[config.mk]
export PLATFORM = ihp-sg13g2
export DESIGN_NAME = pc_sequencer
export DESIGN_NICKNAME = d
export VERILOG_FILES = /design/src/rtl/pc_sequencer.sv
export SDC_FILE = /design/constraint.sdc
export NUM_CORES = 1
export LEC_CHECK = 0
export BUFFER_PORTS_ARGS = -buffer_cell sg13g2_buf_2
export CAP_MARGIN = 5
export CORE_ASPECT_RATIO = 0.9
export CORE_UTILIZATION = 40
export DETAILED_ROUTE_END_ITERATION = 6
export PLACE_DENSITY = 0.7
export REMOVE_ABC_BUFFERS = 1
export SLEW_MARGIN = 20
export SYNTH_ARGS = -nofsm -noshare
export SYNTH_HDL_FRONTEND = slang
export SYNTH_SLANG_ARGS = --single-unit
[constraint.sdc]
create_clock -name i_clock -period 3.85 [get_ports i_clock]
set_clock_uncertainty 0.15 [all_clocks]
set_input_delay 0.77 -clock i_clock [delete_from_list [all_inputs] [get_ports i_clock]]
set_output_delay 0.77 -clock i_clock [all_outputs]
set_load 0.1 [all_outputs]
[src/rtl/pc_sequencer.sv]
// Program-counter sequencer for the MIPS fetch stage.
// Holds the PC and picks the next one (jump > branch > sequential). It runs either
// continuously or one step per rising edge of i_step, honours hazard stalls, halt
// and soft clear, and keeps saturating cycle/fetch counters for the debug unit.
module pc_sequencer #(
  parameter int                    DATA_WIDTH   = 32,
  parameter logic [DATA_WIDTH-1:0] RESET_VECTOR = '0,
  parameter int                    PC_INC       = 4,
  parameter int                    ALIGN_BITS   = 2,
  parameter int                    CNT_WIDTH    = 32
) (
  input  logic                  i_clock,
  input  logic                  i_reset,
  input  logic                  i_start,
  input  logic                  i_mode,
  input  logic                  i_step,
  input  logic                  i_stall,
  input  logic                  i_jump_en,
  input  logic [DATA_WIDTH-1:0] i_jump_addr,
  input  logic                  i_branch_en,
  input  logic [DATA_WIDTH-1:0] i_branch_addr,
  input  logic                  i_halt,
  input  logic                  i_clear,
  output logic [DATA_WIDTH-1:0] o_pc,
  output logic [DATA_WIDTH-1:0] o_pc_plus,
  output logic                  o_valid,
  output logic                  o_halted,
  output logic                  o_misalign,
  output logic [CNT_WIDTH-1:0]  o_cycle_count,
  output logic [CNT_WIDTH-1:0]  o_fetch_count
);

  // Low address bits that must be zero in an accepted redirect target.
  localparam logic [DATA_WIDTH-1:0] ALIGN_MASK =
    (DATA_WIDTH'(1) << ALIGN_BITS) - DATA_WIDTH'(1);
  localparam logic [DATA_WIDTH-1:0] INC = DATA_WIDTH'(PC_INC);

  typedef enum logic [1:0] {
    S_IDLE   = 2'd0,
    S_RUN    = 2'd1,
    S_STEP   = 2'd2,
    S_HALTED = 2'd3
  } state_t;

  // Counters stick at all-ones instead of wrapping back to zero.
  function automatic logic [CNT_WIDTH-1:0] sat_inc(input logic [CNT_WIDTH-1:0] v);
    if (&v) return v;
    else    return v + CNT_WIDTH'(1);
  endfunction

  // Redirect targets are forced onto the alignment boundary.
  function automatic logic [DATA_WIDTH-1:0] align_down(input logic [DATA_WIDTH-1:0] a);
    return a & ~ALIGN_MASK;
  endfunction

  state_t                r_state;
  state_t                w_state_next;
  logic [DATA_WIDTH-1:0] r_pc;
  logic [DATA_WIDTH-1:0] w_pc_next;
  logic                  r_valid;
  logic                  r_misalign;
  logic                  w_misalign_next;
  logic [CNT_WIDTH-1:0]  r_cycle_cnt;
  logic [CNT_WIDTH-1:0]  w_cycle_next;
  logic [CNT_WIDTH-1:0]  r_fetch_cnt;
  logic [CNT_WIDTH-1:0]  w_fetch_next;
  logic                  r_step_d;
  logic                  r_pend;
  logic                  w_pend_next;

  logic                  w_step_rise;
  logic                  w_redirect;
  logic [DATA_WIDTH-1:0] w_target;
  logic                  w_target_mis;
  logic                  w_exec;
  logic                  w_take_redirect;
  logic                  w_take_seq;
  logic                  w_update;
  logic                  w_counting;

  assign w_step_rise  = i_step & ~r_step_d;
  assign w_redirect   = i_jump_en | i_branch_en;
  assign w_target     = i_jump_en ? i_jump_addr : i_branch_addr;
  assign w_target_mis = |(w_target & ALIGN_MASK);
  assign w_update     = w_take_redirect | w_take_seq;
  assign w_counting   = (r_state == S_RUN) || (r_state == S_STEP);

  // FSM state register.
  always_ff @(posedge i_clock or negedge i_reset) begin
    if (!i_reset) r_state <= S_IDLE;
    else          r_state <= w_state_next;
  end

  // Next state and PC-update decision: halt beats redirect beats stall beats advance.
  always_comb begin
    w_state_next    = r_state;
    w_pend_next     = r_pend;
    w_exec          = 1'b0;
    w_take_redirect = 1'b0;
    w_take_seq      = 1'b0;
    if (i_clear) begin
      w_state_next = S_IDLE;
      w_pend_next  = 1'b0;
    end else begin
      case (r_state)
        S_IDLE: begin
          if (i_start) w_state_next = i_mode ? S_STEP : S_RUN;
        end
        S_RUN: begin
          w_exec = 1'b1;
        end
        S_STEP: begin
          // A new edge while a step is still pending merges into that step.
          w_exec      = r_pend;
          w_pend_next = r_pend | w_step_rise;
        end
        S_HALTED: begin
          w_state_next = S_HALTED;
        end
        default: begin
          w_state_next = S_IDLE;
        end
      endcase
      if (w_exec) begin
        if (i_halt) begin
          w_state_next = S_HALTED;
          w_pend_next  = 1'b0;
        end else if (w_redirect) begin
          // A flush overrides the hazard bubble.
          w_take_redirect = 1'b1;
          w_pend_next     = 1'b0;
        end else if (!i_stall) begin
          w_take_seq  = 1'b1;
          w_pend_next = 1'b0;
        end
      end
    end
  end

  // Datapath next values: PC, sticky misalign flag and saturating counters.
  always_comb begin
    w_pc_next       = r_pc;
    w_misalign_next = r_misalign;
    w_cycle_next    = r_cycle_cnt;
    w_fetch_next    = r_fetch_cnt;
    if (i_clear) begin
      w_pc_next       = RESET_VECTOR;
      w_misalign_next = 1'b0;
      w_cycle_next    = '0;
      w_fetch_next    = '0;
    end else begin
      if (w_take_redirect) begin
        w_pc_next       = align_down(w_target);
        w_misalign_next = r_misalign | w_target_mis;
      end else if (w_take_seq) begin
        w_pc_next = r_pc + INC;
      end
      if (w_counting) w_cycle_next = sat_inc(r_cycle_cnt);
      if (w_update)   w_fetch_next = sat_inc(r_fetch_cnt);
    end
  end

  // Datapath and step-tracking registers.
  always_ff @(posedge i_clock or negedge i_reset) begin
    if (!i_reset) begin
      r_pc        <= RESET_VECTOR;
      r_valid     <= 1'b0;
      r_misalign  <= 1'b0;
      r_cycle_cnt <= '0;
      r_fetch_cnt <= '0;
      r_step_d    <= 1'b0;
      r_pend      <= 1'b0;
    end else begin
      r_pc        <= w_pc_next;
      r_valid     <= w_update;
      r_misalign  <= w_misalign_next;
      r_cycle_cnt <= w_cycle_next;
      r_fetch_cnt <= w_fetch_next;
      r_step_d    <= i_step;
      r_pend      <= w_pend_next;
    end
  end

  assign o_pc          = r_pc;
  assign o_pc_plus     = r_pc + INC;
  assign o_valid       = r_valid;
  assign o_halted      = (r_state == S_HALTED);
  assign o_misalign    = r_misalign;
  assign o_cycle_count = r_cycle_cnt;
  assign o_fetch_count = r_fetch_cnt;

endmodule

**After elaboration in Yosys (flattened, before gate mapping)**

Index checks and enable logic that the tools add are counted.

- Bitwise operators: 6
- $add $sub $neg: 3
- Order comparisons: 0
- Shift-type cells: 0
- Reductions and logical operators: 11
- Eq/ne operators: 5
- Divide/modulo/power cells: 0
- Multiplexer cells: 35
- $mul: 0

Operator list:

| kind | count |
|---|---|
| $mux 32 | 10 |
| $add 32x1->32 const B | 2 |
| $reduce_and 32->1 | 2 |
| $add 32x3->32 const B | 1 |
| $mux 1 | 18 |
| $mux 2 | 5 |
| $reduce_bool 2->1 | 3 |
| $eq 2x2->1 const B | 2 |
| $ne 2x2->1 const B | 2 |
| $or 1x1->1 | 4 |
| $pmux 2 s2 | 1 |
| $reduce_and 2->1 | 2 |
| $reduce_bool 3->1 | 1 |
| $eq 2x1->1 const B | 1 |
| $logic_not 2->1 | 1 |
| $pmux 1 s2 | 1 |
| $reduce_or 2->1 | 1 |
| $and 1x1->1 | 1 |
| $logic_or 1x1->1 | 1 |
| $not 1->1 | 1 |

- Register bits after elaboration: 102
- Output and inout port bits: 131
- Memory bits (writable): 0
- ROM bits: 0
- Memories: 0
- Latch bits: 0

**Depth between registers and ports, before layout**

Gate-level depths: netlist of run 1.

- Depth after elaboration: 9
- Depth in mapped cells: 9
- Mapped depth without buffers: 7

**Worst setup path before layout of run 1**

No wires, ideal clock.

- Path type: register to output
- Start point: reg r_pc[2], in the netlist o_pc[2]
- End point: out o_pc_plus[27]
- Slack: 0.838 ns
- Arrival: 2.092 ns
- Data required time: 2.930 ns
- Cell stages (with the launch flop): 8
- Path through: dfrbpq_1 > buf_2 > nand4_1 > buf_1 > or3_1 > buf_1 > nor4_1 > xnor2_1

- Cells in the longest elaborated chain, start to end: 1

Ends and longest elaborated chain:

| element | line | RTL |
|---|---|---|
| start: declaration | 58 | `logic [DATA_WIDTH-1:0] r_pc;` |
| start signal: assignment | 174 | `r_pc <= w_pc_next;` |
| $add 32x3->32 | 185 | `assign o_pc_plus = r_pc + INC;` |
| end: declaration | 25 | `output logic [DATA_WIDTH-1:0] o_pc_plus,` |

Every way passes these cells.

**Worst setup path in the final report of run 1**

- Start point: reg r_pc[15], in the netlist o_pc[15]
- End point: out o_pc_plus[31]

The elaborated chain is that of the path after synthesis.

==> results.json, run 1 <==
{
  "core_area_um2": 30000,
  "cp_slowest_stage_delay_ns": 0.52,
  "reg2reg_from": "o_fetch_count[7]$_DFFE_PN0P_",
  "cts_resized": 0,
  "finalHoldViolations": 0,
  "finalNetCount": 1120,
  "hpwl_um": 24100,
  "period_minus_slack_ns": 3.06,
  "finish.instance_area_um2": 14800,
  "synth_cells": 831,
  "die_area_um2": 44400,
  "pwr_density_cell_nw_per_um2": 174,
  "slew_violations": 0,
  "cts.sinks": 100,
  "total_power_mw": 2.57,
  "first_iter_violations": 443,
  "areaGrowthSynthToFinish_pct": 19.7,
  "regArea_um2": 4900,
  "min_to": "o_misalign$_DFFE_PN0P_",
  "worstMarginPinSlew_ns": 0.611,
  "hold_depth": 2,
  "tritoncts": "built",
  "io_pins": 205,
  "yosys.area.top_type": "dfrbpq_1",
  "seqPwrFrac_pct": 55.6,
  "clock_path_buffers": 2,
  "cp-start-kind": "flip-flop",
  "path_clk_slew_ns": 0.03,
  "vias_per_cell": 6.30,
  "criticalPathCategory": "flip-flop to output port",
  "end_kind": "output port",
  "wirelength_um": 29800,
  "arrival_ns": 2.14,
  "setup-violations-final": 0,
  "dp_cells": 1027,
  "cts_made_buffers": 17,
  "place_congestion": 0.558,
  "min_path_type": "flip-flop to flip-flop",
  "grt_pass1_wl_um": 45800,
  "taps": 0,
  "wl_metal4_um": 950,
  "rsz0062_at_grt": "no",
  "rrSetupSlack_ns": 1.59,
  "drv_fanout": 1,
  "synth.top_cell.area_share_pct": 39.6,
  "drive_above_1_share_pct": 22.5,
  "diodes": 0,
  "tns_ns": 0,
  "fill_cells": 1786,
  "ys_types": 37,
  "hold_start": "o_misalign$_DFFE_PN0P_",
  "pwr-share-clk_pct": 37.1,
  "power_frac_comb_pct": 7.4,
  "multi_input_area_um2": 6430,
  "crit_chain": "nand4_1 > nor4_1 > and4_1 > xnor2_1 > buf_2",
  "timing.final.ws_setup_ns": 0.786,
  "yosysWarnings": 1,
  "grt_pass1_vias": 6621,
  "ys_seq_area_share_pct": 39.6,
  "grt.overflow.total": 0,
  "status": "finished, violations left",
  "clk_latency_ns": 0.30,
  "root_buffer": "buf_8",
  "required_ns": 2.93,
  "start_util_pct": 41.1,
  "avgRoutedWirePerCell_um": 28.2,
  "place_ws_ns": 1.06,
  "r2r-end": "o_fetch_count[29]$_DFFE_PN0P_",
  "grt_max_degree": 17,
  "stdcell_count": 1056,
  "post-route-drc-count": 0,
  "path_max_fanout": 8,
  "switchingPower_mw": 0.456,
  "finalCritPeriodShare_pct": 79.6,
  "grt_usage_pct": 8.80,
  "synth_seq_cells": 100,
  "antenna_found_initial": 0,
  "die_w_um": 220,
  "r2r_cells": 5,
  "p_sw_share_pct": 17.8,
  "die_h_um": 202,
  "first_pass_iters": 4,
  "cts_hold_buf": 0,
  "critPathBufInv": 1,
  "port_buffers": 200,
  "peakVddDrop_uv": 3740,
  "wl_metal2_um": 15500,
  "cap_violations": 0,
  "path_delay_family": "simple AND/OR/NAND/NOR gates",
  "slowest_stage": "nor4_1",
  "synth_area_leaders": "dfrbpq_1 40%, mux2_1 7.9%, o21ai_1 5.4%",
  "core.rowCount": 43,
  "fmax_mhz": 326,
  "crit_cells": 5,
  "metal3_length_um": 13400,
  "slew-limit-headroom_pct": 75.7,
  "violations": "max-fanout violations",
  "p_leak_nw": 1030,
  "placed_area_um2": 14000,
  "h-tree-depth": 4,
  "detail-route-antenna-nets": 0,
  "syn_avg_cell_area_um2": 14.9,
  "routed-via-count": 6654,
  "p_int_mw": 2.11,
  "syn_area_um2": 12400,
  "cts_setup_buffers": 0
}
[routing by layer]
| metal | part of all wire, % | vias up | track usage (%) |
|---|---|---|---|
| Metal5 | 0 | - | 0 |
| Metal4 | 3.2 | 0 | 0.155 |
| Metal3 | 45 | 170 | 14.2 |
| Metal2 | 52 | 3054 | 21.5 |
| Metal1 | - | 3430 | - |
[cell usage after synthesis]
master,instances
nand4_1,37
a22oi_1,16
inv_4,1
a21oi_1,49
a21oi_2,1
nor2_1,64
a21o_1,5
xor2_1,8
and4_1,10
nor4_2,6
buf_2,18
dfrbpq_1,100
nor2b_1,17
mux2_1,54
buf_1,50
o21ai_1,74
nor3_2,6
inv_1,50
and2_2,1
buf_8,6
nor2_2,3
nand3b_1,7
and3_1,6
a221oi_1,2
and2_1,13
nand2_2,3
buf_4,5
xnor2_1,23
or4_1,5
or2_1,8
nor3_1,33
nand2_1,43
nand2b_1,10
nand3_1,48
or3_1,22
nor4_1,26
tielo,1
[state kept, by name (all words and copies together), names as in the netlist]
signal and flops:
o_pc 30, o_fetch_count 32, r_step_d 1, o_cycle_count 32, o_misalign 1, r_state 2, r_pend 1, o_valid 1
[final cells by class]
cell class	instances	area share [%]
Multi-Input combinational cell	600	43.5
Sequential cell	100	33.1
Timing Repair Buffer	272	15.8
Clock buffer	17	5.07
Inverter	51	1.91
Clock inverter	12	0.442
Tie cell	4	0.196
[logic make-up after synthesis]
logic type      count (synthesis)  share of synthesized area (%)
compound gates                147                           11.3
mux                            54                           7.93
xor+xnor                       31                           3.64
other cells                     1                         0.0587
simple gates                  368                           29.1
buf+inv                       130                           8.28
flops                         100                           39.6
[worst register-to-register path, stage delays in order (launching register included)]
cell and delay, ns:
dfrbpq_1 0.25, nand4_1 0.45, nor4_1 0.36, nand4_1 0.54, nor4_2 0.20, mux2_1 0.20
[worst max-delay path by stage]
stage	startpoint	endpoint
6_report	o_pc[15]$_DFFE_PN0P_	o_pc_plus[31]
5_1_grt	o_pc[3]$_DFFE_PN0P_	o_pc_plus[28]
4_1_cts	o_pc[15]$_DFFE_PN0P_	o_pc_plus[31]
3_5_place_dp	i_jump_en	o_fetch_count[29]$_DFFE_PN0P_
3_3_place_gp	i_jump_en	o_fetch_count[29]$_DFFE_PN0P_
2_1_floorplan	o_pc[2]$_DFFE_PN0P_	o_pc_plus[24]
[placed cells by master, fill, tap and decap left out, types with 8 or more instances in the layout]
cell / count
nor4_1: 26
nor3_1: 33
nor2_1: 64
nor2b_1: 17
nand4_1: 37
a21oi_1: 49
or3_1: 22
and2_1: 13
dfrbpq_1: 100
buf_16: 16
buf_2: 200
o21ai_1: 74
xor2_1: 8
mux2_1: 54
xnor2_1: 23
nand3_1: 48
a22oi_1: 16
nand2b_1: 10
buf_1: 72
nand2_1: 43
inv_1: 62
or2_1: 8
and4_1: 10
[power groups by stage]
| stage | logic, mW | clock network [mW] | registers [mW] |
|---|---|---|---|
| after floorplan | 0.0746 | 0 | 1.47 |
| after CTS | 0.189 | 0.969 | 1.43 |
| final | 0.189 | 0.951 | 1.43 |
| after detailed placement | 0.188 | 0 | 1.44 |
| after global routing | 0.203 | 1.01 | 1.43 |
| after global placement | 0.187 | 0 | 1.44 |
[stage by stage]
stage          hold slack, ns  utilization [%]
6_report                0.136             49.2
5_1_grt                 0.157             49.2
4_1_cts                 0.133             49.2
3_5_place_dp            0.125             46.5
3_3_place_gp            0.124             46.5
2_1_floorplan           0.158                -
(Power assumes the default switching activity.)
==> inputs of run 2 (changes only) <==
PLACE_DENSITY = 0.73   (was 0.7)
clock period = 2.65 ns   (was 3.85 ns; I/O delays follow)
==> run 2 against run 1 <==
Compared with the run above:
- the run still ends with max-fanout violations unresolved
- clock-buffer cell count is the same
- die area is the same
- sequential power grew 45%
- sequential share of layout area shrank 0.34 points
- wire length grew 1.9%
- cell area grew 1.0%
- register-to-register slack lost 0.98 ns
- highest routed layer is now Metal5
==> results.json, run 2 (same netlist as run 1, synthesis figures left out) <==
{
  "start_util_pct": 41.1,
  "pwr_density_cell_nw_per_um2": 250,
  "avgRoutedWirePerCell_um": 28.3,
  "fill_cells": 1803,
  "p_leak_nw": 1010,
  "wl_metal2_um": 15900,
  "grt_usage_pct": 8.92,
  "wirelength_um": 30400,
  "worstMarginPinSlew_ns": 0.700,
  "placed_area_um2": 14100,
  "grt.overflow.total": 0,
  "rrSetupSlack_ns": 0.61,
  "clock_path_buffers": 2,
  "core.rowCount": 43,
  "drv_fanout": 1,
  "dp_cells": 1038,
  "min_path_type": "flip-flop to flip-flop",
  "top_usage_layer": "Metal2",
  "violations": "max-fanout violations",
  "port_buffers": 200,
  "rsz0062_at_grt": "no",
  "path_clk_slew_ns": 0.03,
  "arrival_ns": 1.83,
  "core_area_um2": 30000,
  "cts_made_buffers": 17,
  "place_congestion": 0.560,
  "layout_common_cells": "200 x buf_2, 100 x dfrbpq_1, 87 x buf_1, 74 x o21ai_1, 64 x nor2_1",
  "h-tree-depth": 4,
  "grt_max_degree": 17,
  "hpwl_um": 24300,
  "die_w_um": 220,
  "taps": 0,
  "detail-route-antenna-nets": 0,
  "peakVddDrop_uv": 4910,
  "fmax_mhz": 398,
  "finish.instance_area_um2": 14900,
  "finalNetCount": 1138,
  "status": "finished, violations left",
  "root_buffer": "buf_8",
  "use_metal2_pct": 21.1,
  "vias_per_cell": 6.26,
  "io_pins": 205,
  "cts_hold_buf": 0,
  "wl_metal4_um": 715,
  "grt_pass1_wl_um": 46400,
  "die_area_um2": 44400,
  "drive_above_1_share_pct": 22.4,
  "setup-violations-final": 0,
  "path_max_fanout": 8,
  "diodes": 0,
  "slew_violations": 0,
  "grt_pass1_vias": 6786,
  "die_h_um": 202,
  "post-route-drc-count": 0,
  "first_pass_iters": 4,
  "grt_use_metal4_pct": 0.233,
  "areaGrowthSynthToFinish_pct": 20.9,
  "cp-start-kind": "flip-flop",
  "stdcell_count": 1074,
  "metal3_length_um": 13700,
  "finalCritPeriodShare_pct": 94.8,
  "grt.metal3_usage_pct": 14.9,
  "finalHoldViolations": 0,
  "cts.sinks": 100,
  "criticalPathCategory": "flip-flop to output port",
  "end_kind": "output port",
  "cap_violations": 0,
  "required_ns": 1.97,
  "tritoncts": "built",
  "slew-limit-headroom_pct": 72.1,
  "first_iter_violations": 394,
  "routed-via-count": 6718,
  "final_common_cell": "buf_2",
  "clk_latency_ns": 0.30,
  "antenna_found_initial": 0,
  "period_minus_slack_ns": 2.51
}
==> run 2: changes by cell type in the layout (fill, tap and decap cells not counted), sizes merged <==
cell and delta:
buf +18
==> run 2: path summary, 6_finish.rpt <==
check	from	depth (start not counted)	to
worst max-delay path	o_pc[3]$_DFFE_PN0P_	7	o_pc_plus[30]
worst min-delay path	o_misalign$_DFFE_PN0P_	2	o_misalign$_DFFE_PN0P_
worst max register to register	o_fetch_count[7]$_DFFE_PN0P_	6	o_fetch_count[2]$_DFFE_PN0P_
worst min register to register	o_misalign$_DFFE_PN0P_	2	o_misalign$_DFFE_PN0P_
max in group asynchronous	i_reset	4	o_fetch_count[18]$_DFFE_PN0P_
min in group asynchronous	i_reset	1	o_cycle_count[27]$_DFFE_PN0P_
==> run 2: area by class of cell <==
class	count	area, um2	share of cell area [%]
clock buffer	17	749	5.02
tie	4	29.0	0.194
sequential	100	4900	32.8
inverter	51	283	1.89
clock inverter	12	65.3	0.437
multi-input combinational	600	6430	43.0
timing repair buffer	290	2490	16.7
==> run 2: timing repair <==
| item | in CTS | in global routing |
|---|---|---|
| resized for setup | 0 | 2 |
| setup endpoints to repair | 0 | 4 |
| setup buffers | 0 | 7 |
==> run 2: critical path, stage by stage (launching register included) <==
cell      delay, ns
dfrbpq_1       0.27
nand4_1        0.20
buf_1          0.15
nor4_1         0.23
buf_1          0.16
and3_1         0.17
xnor2_1        0.11
buf_2          0.24
==> run 2: routing by layer <==
layer   up-vias  part of all wire [%]
Metal5        -                 0.049
Metal4        2                   2.4
Metal3      118                    45
Metal2     3118                    52
Metal1     3480                     -
==> run 2: where the power goes <==
group          switching [mW]  total, mW  internal [mW]
Sequential             0.0123       2.07           2.06
Combinational           0.188      0.277         0.0893
Clock                   0.470       1.39          0.918
==> run 2: stage by stage <==
step | setup TNS (ns) | power (mW) | hold slack (ns) | util, % | setup WS, ns
6_report | 0 | 3.74 | 0.135 | 49.7 | 0.137
5_1_grt | 0 | 3.84 | 0.125 | 49.7 | 0.00558
4_1_cts | 0 | 3.75 | 0.136 | 49.5 | 0.0360
3_5_place_dp | 0 | 2.37 | 0.128 | 46.8 | 0.369
3_3_place_gp | 0 | 2.36 | 0.125 | 46.8 | 0.399
2_1_floorplan | -5.38 | 2.24 | 0.158 | - | -0.430
==> inputs of run 3 (changes only) <==
clock period = 2.27 ns   (was 2.65 ns; I/O delays follow)
==> run 3 against run 2 <==
Compared with the run above:
- the flow still finishes with violations (max-fanout violations)
- hold slack worse by 0.035 ns
- sequential power rose by 17%
- register-to-register slack got worse by 0.26 ns
- via count grew 2.9%
- power is 17% higher
- sequential cell count stayed put
- first-iteration DRC count grew 16%
- non-clock buffer count increased by 32
- critical path depth down 1
- global-route usage is 0.091 points higher
- wire length up 2.3%
- sequential share of layout area shrank 1.2 points
- critical path type unchanged
- largest cell class unchanged
- highest routed layer unchanged
==> results.json, run 3 (same netlist as run 1, synthesis figures left out) <==
{
  "status": "finished, violations left",
  "violations": "max-fanout violations",
  "layout_common_cells": "192 x buf_2, 107 x buf_1, 87 x dfrbpq_1, 74 x o21ai_1, 63 x nor2_1",
  "place_ws_ns": 0.212,
  "tritoncts": "built",
  "die_w_um": 220,
  "path_clk_slew_ns": 0.03,
  "root_buffer": "buf_8",
  "grt_pass1_wl_um": 47200,
  "detail-route-antenna-nets": 0,
  "cts_hold_buf": 0,
  "post-route-drc-count": 0,
  "wl_metal4_um": 1200,
  "final_common_cell": "buf_2",
  "reg2reg_from": "o_fetch_count[7]$_DFFE_PN0P_",
  "finalHoldViolations": 0,
  "cp_slowest_stage_delay_ns": 0.27,
  "power_frac_comb_pct": 7.6,
  "drive_above_1_share_pct": 25.0,
  "end_kind": "output port",
  "clk_latency_ns": 0.31,
  "finalCritPeriodShare_pct": 98.2,
  "hold_start": "i_step",
  "slowest_stage": "or4_1",
  "h-tree-depth": 4,
  "die_area_um2": 44400,
  "grt_usage_pct": 9.01,
  "arrival_ns": 1.62,
  "pwr-share-clk_pct": 37.3,
  "finish.utilization_pct": 51.8,
  "clock_path_buffers": 2,
  "metal3_length_um": 13800,
  "first_pass_iters": 5,
  "io_pins": 205,
  "cap_violations": 0,
  "path_delay_family": "simple AND/OR/NAND/NOR gates",
  "r2r_cells": 6,
  "critPathBufInv": 2,
  "first_iter_violations": 459,
  "startpoint": "o_pc[6]$_DFFE_PN0P_",
  "pwr_density_cell_nw_per_um2": 282,
  "grt.overflow.total": 0,
  "cts.sinks": 100,
  "grt_max_degree": 17,
  "antenna_found_initial": 0,
  "core.rowCount": 43,
  "period_minus_slack_ns": 2.23,
  "grt_pass1_vias": 6934,
  "crit_chain": "nand3_1 > buf_4 > or3_2 > or4_1 > xnor2_1 > buf_16",
  "timing.final.ws_setup_ns": 0.0416,
  "finalNetCount": 1170,
  "path_max_fanout": 7,
  "slew_violations": 0,
  "worstMarginPinSlew_ns": 0.336,
  "required_ns": 1.67,
  "routed.top_layer": "Metal5",
  "hpwl_um": 24600,
  "criticalPathCategory": "flip-flop to output port",
  "hold_depth": 1,
  "peakVddDrop_uv": 5200,
  "slew-limit-headroom_pct": 86.6,
  "start_util_pct": 41.1,
  "rsz0062_at_grt": "yes",
  "p_leak_nw": 991,
  "vias_per_cell": 6.25,
  "cts_made_buffers": 17,
  "r2r-end": "o_fetch_count[9]$_DFFE_PN0P_",
  "min_to": "r_step_d$_DFF_PN0_",
  "place_congestion": 0.576,
  "total_power_mw": 4.39,
  "cp-start-kind": "flip-flop",
  "diodes": 0,
  "routed-via-count": 6910,
  "switchingPower_mw": 0.800,
  "seqPwrFrac_pct": 55.1,
  "fill_cells": 1766,
  "fmax_mhz": 449,
  "die_h_um": 202,
  "p_sw_share_pct": 18.2,
  "taps": 0,
  "avgRoutedWirePerCell_um": 28.1,
  "tns_ns": 0,
  "setup-violations-final": 0,
  "core_area_um2": 30000,
  "rrSetupSlack_ns": 0.35,
  "wl_metal2_um": 16100,
  "p_int_mw": 3.59,
  "drv_fanout": 1,
  "areaGrowthSynthToFinish_pct": 26.0,
  "port_buffers": 200,
  "wirelength_um": 31100,
  "min_path_type": "input port to flip-flop"
}
run 3: changes by cell type in the layout (fill, tap and decap cells not counted), moves of 4 or more:
cell      change
buf_1        +20
dfrbpq_1     -13
dfrbpq_2     +13
buf_4        +10
buf_2         -8
buf_8         +6
nor4_1        -5
nor4_2        +5
buf_16        +4
run 3: metrics by stage:
step	instances	hold WS, ns	instance area, um2
final	1106	0.0996	15600
after floorplan	755	0.158	11600
after global placement	1049	0.128	14400
after CTS	1084	0.0797	15300
after detailed placement	1049	0.131	14400
after global routing	1106	0.0536	15600
run 3: power by group through the flow:
stage	Sequential [mW]	Clock, mW	Combinational [mW]
after CTS	2.42	1.66	0.332
after floorplan	2.49	0	0.126
after global placement	2.44	0	0.327
after global routing	2.42	1.73	0.359
after detailed placement	2.44	0	0.331
final	2.42	1.64	0.334
run 3: how the worst max path moves through the flow:
stage	end	slack [ns]	cells past startpoint
after floorplan	o_pc_plus[24]	-0.73	4
after global placement	o_pc_plus[27]	0.26	6
after detailed placement	o_pc_plus[30]	0.21	5
after CTS	o_pc_plus[29]	0.008	6
after global routing	o_pc_plus[29]	-0.06	5
final	o_pc_plus[29]	0.04	6
run 3: cell type report:
| class | instances | area, um2 | share of cell area, % |
|---|---|---|---|
| multi-input cells | 600 | 6490 | 41.7 |
| clock inverters | 12 | 65.3 | 0.419 |
| repair buffers | 322 | 3030 | 19.5 |
| flip-flops and latches | 100 | 4920 | 31.6 |
| clock buffers | 17 | 749 | 4.81 |
| tie cells | 4 | 29.0 | 0.186 |
| inverters | 51 | 283 | 1.82 |
run 3: timing repair:
| action | 4_1_cts | 5_1_grt |
|---|---|---|
| endpoints found under the setup margin | 12 | 21 |
| setup buffers | 6 | 23 |
| pin swaps | 8 | 15 |
| gates resized for setup | 11 | 31 |
run 3: routing by layer:
metal | track usage [%] | vias to the layer above
Metal1 | - | 3531
Metal2 | 21.5 | 3214
Metal3 | 14.7 | 163
Metal4 | 0.368 | 2
Metal5 | 0 | -
